$ cat config.mk
export PLATFORM = ihp-sg13g2
export DESIGN_NAME = sop_tt_engine
export DESIGN_NICKNAME = d
export VERILOG_FILES = /design/src/rtl/sop_tt_pkg.sv /design/src/rtl/sop_tt_lut.sv /design/src/rtl/sop_tt_engine.sv
export SDC_FILE = /design/constraint.sdc
export NUM_CORES = 1
export LEC_CHECK = 0
export BUFFER_PORTS_ARGS = -buffer_cell sg13g2_buf_2
export CAP_MARGIN = 20
export CORE_MARGIN = 25
export CORE_UTILIZATION = 60
export CTS_CLUSTER_DIAMETER = 100
export DETAILED_ROUTE_END_ITERATION = 16
export PLACE_DENSITY = 0.84
export SYNTH_ARGS = -nofsm -noshare
export SYNTH_HDL_FRONTEND = slang
export SYNTH_SLANG_ARGS = --single-unit
$ cat constraint.sdc
create_clock -name clk -period 3.7 [get_ports clk]
set_input_delay 0 -clock clk [delete_from_list [all_inputs] [get_ports clk]]
set_output_delay 0 -clock clk [all_outputs]
set_load 0.1 [all_outputs]
$ cat src/rtl/sop_tt_pkg.sv
// -----------------------------------------------------------------------------
// sop_tt_pkg
// Shared types and width helpers for the programmable truth-table engine.
//   state_e  : sweep controller states (IDLE, SCAN, DONE)
//   tt_w     : truth-table width for a given input count (2^n_in)
//   cnt_w    : minterm-count width for a given input count (n_in+1, so a
//              full table of 2^n_in ones fits without overflow)
//   cnt_off  : bit offset of count field k inside the packed count bus
// -----------------------------------------------------------------------------
package sop_tt_pkg;

    localparam int N_IN_DFLT  = 4;
    localparam int NUM_F_DFLT = 2;

    typedef enum logic [1:0] {
        IDLE = 2'd0,
        SCAN = 2'd1,
        DONE = 2'd2
    } state_e;

    function automatic int tt_w(input int n_in);
        return 1 << n_in;
    endfunction

    function automatic int cnt_w(input int n_in);
        return n_in + 1;
    endfunction

    function automatic int cnt_off(input int k, input int n_in);
        return k * cnt_w(n_in);
    endfunction

endpackage

$ cat src/rtl/sop_tt_lut.sv
// -----------------------------------------------------------------------------
// sop_tt_lut
// Purely combinational read of a bank of NUM_F truth tables at one index.
// Ports:
//   tt_i   : NUM_F packed tables, each 2^N_IN bits (bit i = value at input i)
//   idx_i  : input vector used as the table index
//   f_o    : bit k = tt_i[k][idx_i]
// -----------------------------------------------------------------------------
module sop_tt_lut
    import sop_tt_pkg::*;
#(
    parameter  int N_IN  = N_IN_DFLT,
    parameter  int NUM_F = NUM_F_DFLT,
    localparam int TT_W  = tt_w(N_IN)
) (
    input  logic [NUM_F-1:0][TT_W-1:0] tt_i,
    input  logic [N_IN-1:0]            idx_i,
    output logic [NUM_F-1:0]           f_o
);

    always_comb begin
        for (int k = 0; k < NUM_F; k++) begin
            f_o[k] = tt_i[k][idx_i];
        end
    end

endmodule

$ cat src/rtl/sop_tt_engine.sv
// -----------------------------------------------------------------------------
// sop_tt_engine
// Programmable Boolean-function unit: NUM_F run-time loadable truth tables of
// N_IN inputs, evaluated through a single registered valid/ready stage, plus a
// sweep mode that counts the minterms of every table.
// Ports:
//   clk, rst        : rising-edge clock, synchronous active-high reset
//   cfg_we/sel/tt   : table write (honoured only in IDLE, sel < NUM_F)
//   in_valid/ready  : evaluation request handshake, in_vec is the index
//   out_valid/ready : result handshake, out_f bit k = table k at in_vec
//   scan_start      : start a minterm-count sweep (IDLE only)
//   scan_busy       : high while the sweep runs (2^N_IN cycles)
//   scan_done       : one-cycle pulse when scan_count is valid
//   scan_count      : packed counts, field k at cnt_off(k, N_IN)
// -----------------------------------------------------------------------------
module sop_tt_engine
    import sop_tt_pkg::*;
#(
    parameter  int N_IN  = N_IN_DFLT,
    parameter  int NUM_F = NUM_F_DFLT,
    localparam int TT_W  = tt_w(N_IN),
    localparam int CNT_W = cnt_w(N_IN),
    localparam int SEL_W = (NUM_F > 1) ? $clog2(NUM_F) : 1
) (
    input  logic                   clk,
    input  logic                   rst,
    input  logic                   cfg_we,
    input  logic [SEL_W-1:0]       cfg_sel,
    input  logic [TT_W-1:0]        cfg_tt,
    input  logic                   in_valid,
    output logic                   in_ready,
    input  logic [N_IN-1:0]        in_vec,
    output logic                   out_valid,
    input  logic                   out_ready,
    output logic [NUM_F-1:0]       out_f,
    input  logic                   scan_start,
    output logic                   scan_busy,
    output logic                   scan_done,
    output logic [NUM_F*CNT_W-1:0] scan_count
);

    state_e                        state_q;
    logic [NUM_F-1:0][TT_W-1:0]    tt_q;
    logic [CNT_W-1:0]              idx_q;
    logic [NUM_F-1:0][CNT_W-1:0]   cnt_q;
    logic [NUM_F-1:0][CNT_W-1:0]   cnt_d;
    logic                          out_valid_q;
    logic [NUM_F-1:0]              out_f_q;
    logic                          scan_busy_q;
    logic                          scan_done_q;

    logic                          accept;
    logic [NUM_F-1:0]              eval_f;
    logic [NUM_F-1:0]              scan_f;

    // Evaluation and sweep read the same registered tables, so a write in the
    // same cycle as an accept is seen only by later evaluations.
    sop_tt_lut #(.N_IN(N_IN), .NUM_F(NUM_F)) u_eval_lut (
        .tt_i  (tt_q),
        .idx_i (in_vec),
        .f_o   (eval_f)
    );

    sop_tt_lut #(.N_IN(N_IN), .NUM_F(NUM_F)) u_scan_lut (
        .tt_i  (tt_q),
        .idx_i (idx_q[N_IN-1:0]),
        .f_o   (scan_f)
    );

    // Requests are only taken in IDLE; the output register may be refilled in
    // the same cycle it drains.
    always_comb begin
        in_ready = (state_q == IDLE) && (!out_valid_q || out_ready);
        accept   = in_valid && in_ready;
    end

    always_comb begin
        for (int k = 0; k < NUM_F; k++) begin
            cnt_d[k] = cnt_q[k] + CNT_W'(scan_f[k]);
        end
    end

    // NOTE: every variable written in always_comb gets a default first, so no
    // path can leave it unassigned and infer a latch.
    always_comb begin
        scan_count = '0;
        for (int k = 0; k < NUM_F; k++) begin
            scan_count[cnt_off(k, N_IN) +: CNT_W] = cnt_q[k];
        end
    end

    assign out_valid = out_valid_q;
    assign out_f     = out_f_q;
    assign scan_busy = scan_busy_q;
    assign scan_done = scan_done_q;

    // NOTE: state is updated with non-blocking assignments so every register
    // samples pre-edge values regardless of statement order.
    always_ff @(posedge clk) begin
        if (rst) begin
            // NOTE: the table bank is a handful of flops, not a RAM, and must
            // read as all-zero after reset, so it is reset like any register.
            tt_q        <= '0;
            state_q     <= IDLE;
            idx_q       <= '0;
            cnt_q       <= '0;
            out_valid_q <= 1'b0;
            out_f_q     <= '0;
            scan_busy_q <= 1'b0;
            scan_done_q <= 1'b0;
        end else begin
            // Output stage runs independently of the sweep controller so a
            // held result still drains while a sweep is in progress.
            if (accept) begin
                out_f_q     <= eval_f;
                out_valid_q <= 1'b1;
            end else if (out_ready) begin
                out_valid_q <= 1'b0;
            end

            scan_done_q <= 1'b0;

            unique case (state_q)
                IDLE: begin
                    if (cfg_we) begin
                        for (int k = 0; k < NUM_F; k++) begin
                            if (cfg_sel == SEL_W'(k)) begin
                                tt_q[k] <= cfg_tt;
                            end
                        end
                    end
                    if (scan_start) begin
                        state_q     <= SCAN;
                        idx_q       <= '0;
                        cnt_q       <= '0;
                        scan_busy_q <= 1'b1;
                    end
                end
                SCAN: begin
                    cnt_q <= cnt_d;
                    idx_q <= idx_q + 1'b1;
                    // idx_q is one bit wider than the table index, so the
                    // terminal value is reachable without wrapping.
                    if (idx_q == CNT_W'(TT_W - 1)) begin
                        state_q     <= DONE;
                        scan_busy_q <= 1'b0;
                        scan_done_q <= 1'b1;
                    end
                end
                DONE: begin
                    state_q <= IDLE;
                end
                default: begin
                    state_q <= IDLE;
                end
            endcase
        end
    end

endmodule

======== Word-level counts from Yosys, hierarchy flattened ========
Index checks and enable logic that the tools add are counted.
storage, ports and cells
  register bits ........................... 54
  word-level logic and storage cells ...... 55
operators by class
  reduce and logical (&&, ||, !) cells .... 13
  eq/ne operators ......................... 4
  bitwise gates (word level) .............. 2
  muxes and demuxes ....................... 21
  order comparisons ....................... 2
  add/subtract/negate cells ............... 3
operators by type and width
  kind                   count
  $pmux W10 S2           1
  $bmux W1 S4            4
  $add A5 B1 Y5          2
  $lt A4 B5 Y1 const B   2
  $mux W10               1
  $pmux W5 S2            1
  $mux W1                9
  $reduce_and A3 Y1      3
  $add A5 B1 Y5 const B  1
  $eq A5 B4 Y1 const B   1
  $mux W5                1
  $mux W2                2
  $ne A2 B2 Y1 const B   2
  $pmux W2 S2            1
  $reduce_and A2 Y1      2
  $reduce_bool A2 Y1     2
  $eq A2 B1 Y1 const B   1
  $logic_and A1 B1 Y1    2
  $logic_not A2 Y1       1
  $not A1 Y1             2
  $pmux W1 S2            1
  $reduce_or A2 Y1       1
  $logic_not A1 Y1       1
  $logic_or A1 B1 Y1     1

======== Logic depth before layout (Yosys ltp) ========
  depth in word-level cells ............... 5
  mapped depth ............................ 8
  mapped depth without buffers ............ 6

======== Cells and area by module ========
A second synthesis with hierarchy kept.
second synthesis, totals
  cells, all modules ...................... 308
  area total of the unflattened synthesis .. 5929.3 µm²
by module, submodules not included
  module         area an instance (µm²)  cells an instance  instances
  sop_tt_engine  4986.0                  266                1
  sop_tt_lut     471.7                   21                 2

======== Worst setup path after synthesis ========
OpenSTA, ideal clock, no wires.
  path type ............................... flip-flop to flip-flop
  start point ............................. register out_valid_q (netlist: out_valid)
  end point ............................... register out_f_q[0] (netlist: out_f[0])
  cell stages (with the launch flop) ...... 6
  arrival time ............................ 1.516 ns
  slack ................................... 2.058 ns
  setup time .............................. 0.126 ns
  clock period less this slack ............ 1.642 ns
  cells stage by stage .................... dfrbpq_1 nor2b_1 nor2b_1 nand2_1 nand2_1 a21oi_1
between the ends
  word-level cells in the longest chain between the ends .. 4
ends and longest elaborated chain
  item                    RTL line              text
  start, declared         sop_tt_engine.sv:47   logic out_valid_q;
  start signal, assigned  sop_tt_engine.sv:107  out_valid_q <= 1'b0;
  start signal, assigned  sop_tt_engine.sv:116  out_valid_q <= 1'b1;
  start signal, assigned  sop_tt_engine.sv:118  out_valid_q <= 1'b0;
  $logic_not A1 Y1        sop_tt_engine.sv:73   in_ready = (state_q == IDLE) && (!out_valid_q || out_ready);
  $logic_or A1 B1 Y1      sop_tt_engine.sv:73
  $logic_and A1 B1 Y1     sop_tt_engine.sv:73
  net in_ready            sop_tt_engine.sv:31   output logic in_ready,
  $logic_and A1 B1 Y1     sop_tt_engine.sv:74   accept = in_valid && in_ready;
  end signal, assigned    sop_tt_engine.sv:115  out_f_q <= eval_f;
  end, declared           sop_tt_engine.sv:48   logic [NUM_F-1:0] out_f_q;
The timed path passes the listed nets, and every way through them passes these cells.
A chain may end at the register's enable or synchronous reset.

======== Worst setup path after layout ========
  start point ............................. register idx_q[2]
  end point ............................... register cnt_q, in the netlist scan_count[9]
between the ends
  word-level cells in the longest chain between the ends .. 4
ends and longest elaborated chain
  item                           RTL line              text
  start, declared                sop_tt_engine.sv:44   logic [CNT_W-1:0] idx_q;
  start signal, assigned         sop_tt_engine.sv:141  idx_q <= idx_q + 1'b1;
  $bmux W1 S4                    sop_tt_lut.sv:23      f_o[k] = tt_i[k][idx_i];
  $mux W1 (implied by the code)  sop_tt_lut.sv:23
  $add A5 B1 Y5                  sop_tt_engine.sv:79   cnt_d[k] = cnt_q[k] + CNT_W'(scan_f[k]);
  $pmux W10 S2                   sop_tt_engine.sv:123  unique case (state_q)
  end signal, assigned           sop_tt_engine.sv:140  cnt_q <= cnt_d;
  end, declared                  sop_tt_engine.sv:45   logic [NUM_F-1:0][CNT_W-1:0] cnt_q;
No other way between the ends. The select of a mux whose other input is x is not followed.

==> out/metrics.csv <==
metric,value,unit
status,"complete, no violations",
slew_headroom,0.862,
finalMaxSlewViolations,0,
ys_types,34,
die_y,147,µm
fin_crit,1.56,ns
drt-total-wl,10900,µm
cp.required,3.82,ns
drc,0,
clkTransAtPathRegs,0.05,ns
cp_slowest_cell,dfrbpq_1,
multiInputGateArea,2650,µm²
cts-root-buf,buf_4,
gr-usage-metal4,0.000852,
cts_tree,done,
viasPerCell,5.81,
place_hpwl,8540,µm
seqCellArea,2650,µm²
tap_cells,0,
min_path_type,input port to register,
timing.max_cap.violations,0,
fillCellCount,393,
gr-total-overflow,0,
ant_nets,0,
grt_use_metal2,0.195,
critPathMaxStageDelay,0.29,ns
numPortBuffers,42,
synth_top_area_frac,0.470,
period_share,0.423,
area_delta_synth_final,19.4,%
rsz0062_at_grt,no,
synthesis.area,5620,µm²
syn_inst,328,
clk_latency,0.23,ns
drv_fanout,0,
crit_fanout,8,
critPathCaptureType,register,
layout.nets,483,
worst_pin_slew,0.346,ns
synth.area.top_cells,"dfrbpq_1, nand2_1, mux4_1",
grt_pass1_wl,17700,µm
final_cells,456,
total_power,0.00116,W
r2r_start,idx_q[2],
postCtsResizedCells,0,
drive_gt1_frac,0.143,
postCtsSetupRepairBufs,0,
start_kind,register,
place_area,6260,µm²
numCtsBuffers,9,
first_pass_iters,4,
grt_use_total,0.0714,
crit_type,register to register,
path_cells,buf_1 -> mux2_1 -> o21ai_1 -> a221oi_1 -> o21ai_1 -> nor3_2 -> mux2_1,
startpoint,idx_q[2],
synth-seq-cells,54,
finClkSkew,0.00584,ns
hold_viol,0,
busiest_layer,Metal2,
cts_hold_buffers,19,
setup_viol,0,
yosys.area.top_type,dfrbpq_1,
gp_congestion,0.549,
drtIter0Drc,151,
die_w,147,µm
io_pins,43,
antenna_cells,0,
fmax,640,MHz
grt_max_degree,9,
setup_tns,0,ns
cts_max_path_buffers,2,
avgRoutedWirePerCell,23.9,µm
start_util,0.620,
max-vdd-ir-drop,1.92,mV
avgSynthCellArea,17.1,µm²
hold_ws,0.0398,ns
dp.cells,426,
grt_use_metal3,0.101,
stdcell_area,6710,µm²
cts_sinks,54,
coreArea,9070,µm²
vias,2650,
min_from,cfg_we,
ys_warn_count,1,
grt_pass1_vias,2667,
htreeDepth,3,
p_leak,185,nW
ys_seq_area_frac,0.470,
power_density,173,nW/µm²
num_rows,25,
critPathArrivalTime,1.68,ns
die-area,21600,µm²
antenna_found_initial,0,
-- report_power, final --
part / switching, W / internal (W) / total, W
logic: 0.0000710 / 0.0000564 / 0.000127
clock network: 0.000122 / 0.0000914 / 0.000214
registers: 0.0000105 / 0.000810 / 0.000820
total: 0.000204 / 0.000958 / 0.00116
-- critical path, delay by kind of cell, from the launching register on --
family | cells | cell delay (ns)
AO/OA/AOI/OAI | 3 | 0.47
buffers and inverters | 1 | 0.22
flip-flops | 1 | 0.29
multiplexers | 2 | 0.34
AND/OR/NAND/NOR | 1 | 0.13
-- sequential cells by signal, indices dropped and copies added, names as in the netlist --
register    count
tt_q           32
scan_count     10
idx_q           5
out_f           2
state_q         2
out_valid       1
scan_busy       1
scan_done       1
-- through the flow --
step	utilization	setup WS, ns
CTS	0.740	2.16
floorplan	-	2.06
global route	0.740	2.00
finish	0.740	2.14
global placement	0.690	2.25
detailed placement	0.690	2.18
-- kinds of logic (layout without fill, tap and decap cells) --
group           Yosys count  after routing  share of synthesized area
compound gates           67             67                      0.112
simple gates            154            154                      0.232
xor+xnor                  1              1                    0.00258
other cells               1             54                    0.00129
buf+inv                  25            100                     0.0571
mux                      26             26                      0.125
flops                    54             54                      0.470
-- final cells by class --
cell class	instances	share of cell area
Multi-Input combinational cell	248	0.395
Sequential cell	54	0.394
Timing Repair Buffer	83	0.127
Tie cell	54	0.0584
Clock buffer	9	0.0195
Inverter	6	0.00486
Clock inverter	2	0.00162
-- cell usage after synthesis --
cell / count
nand2_1: 77
dfrbpq_1: 54
a21oi_1: 44
nor2_1: 28
o21ai_1: 16
buf_1: 12
mux4_1: 11
mux2_1: 9
and2_1: 7
nor3_1: 7
inv_1: 6
mux2_2: 6
nand3_1: 6
nor2b_1: 5
a21o_1: 4
buf_16: 3
nand2b_1: 3
nand3b_1: 3
or2_1: 3
a22oi_1: 2
and3_1: 2
buf_2: 2
buf_8: 2
nor3_2: 2
nor4_2: 2
or3_1: 2
or3_2: 2
or4_1: 2
a221oi_1: 1
nand2b_2: 1
nand4_1: 1
nor2_2: 1
tiehi: 1
xnor2_1: 1
-- final timing paths --
check / end / slack [ns] / cells past startpoint
setup / recovery: scan_count[9] / 2.14 / 7
hold / removal: tt_q[15] / 0.04 / 5
setup reg to reg: scan_count[9] / 2.14 / 7
hold reg to reg: state_q[1] / 0.31 / 1
-- placed cells by master (no fill, tap or decap), types with 3 or more instances in the layout --
master / synthesis / layout
dlygate4sd3_1: 0 / 19
mux2_1: 9 / 9
buf_4: 0 / 9
buf_2: 2 / 42
nor2_1: 28 / 28
inv_1: 6 / 8
nand2b_1: 3 / 3
dfrbpq_1: 54 / 54
mux4_1: 11 / 11
buf_1: 12 / 22
nand2_1: 77 / 77
a21oi_1: 44 / 44
or2_1: 3 / 3
mux2_2: 6 / 6
nand3b_1: 3 / 3
nor2b_1: 5 / 5
o21ai_1: 16 / 16
nand3_1: 6 / 6
tiehi: 1 / 54
and2_1: 7 / 7
a21o_1: 4 / 4
nor3_1: 7 / 7
-- metal layers --
metal | vias up | routed length (µm)
Metal5 | - | 0
Metal4 | 0 | 583
Metal3 | 79 | 4440
Metal1 | 1390 | -
Metal2 | 1181 | 5870
(Power assumes the default switching activity.)
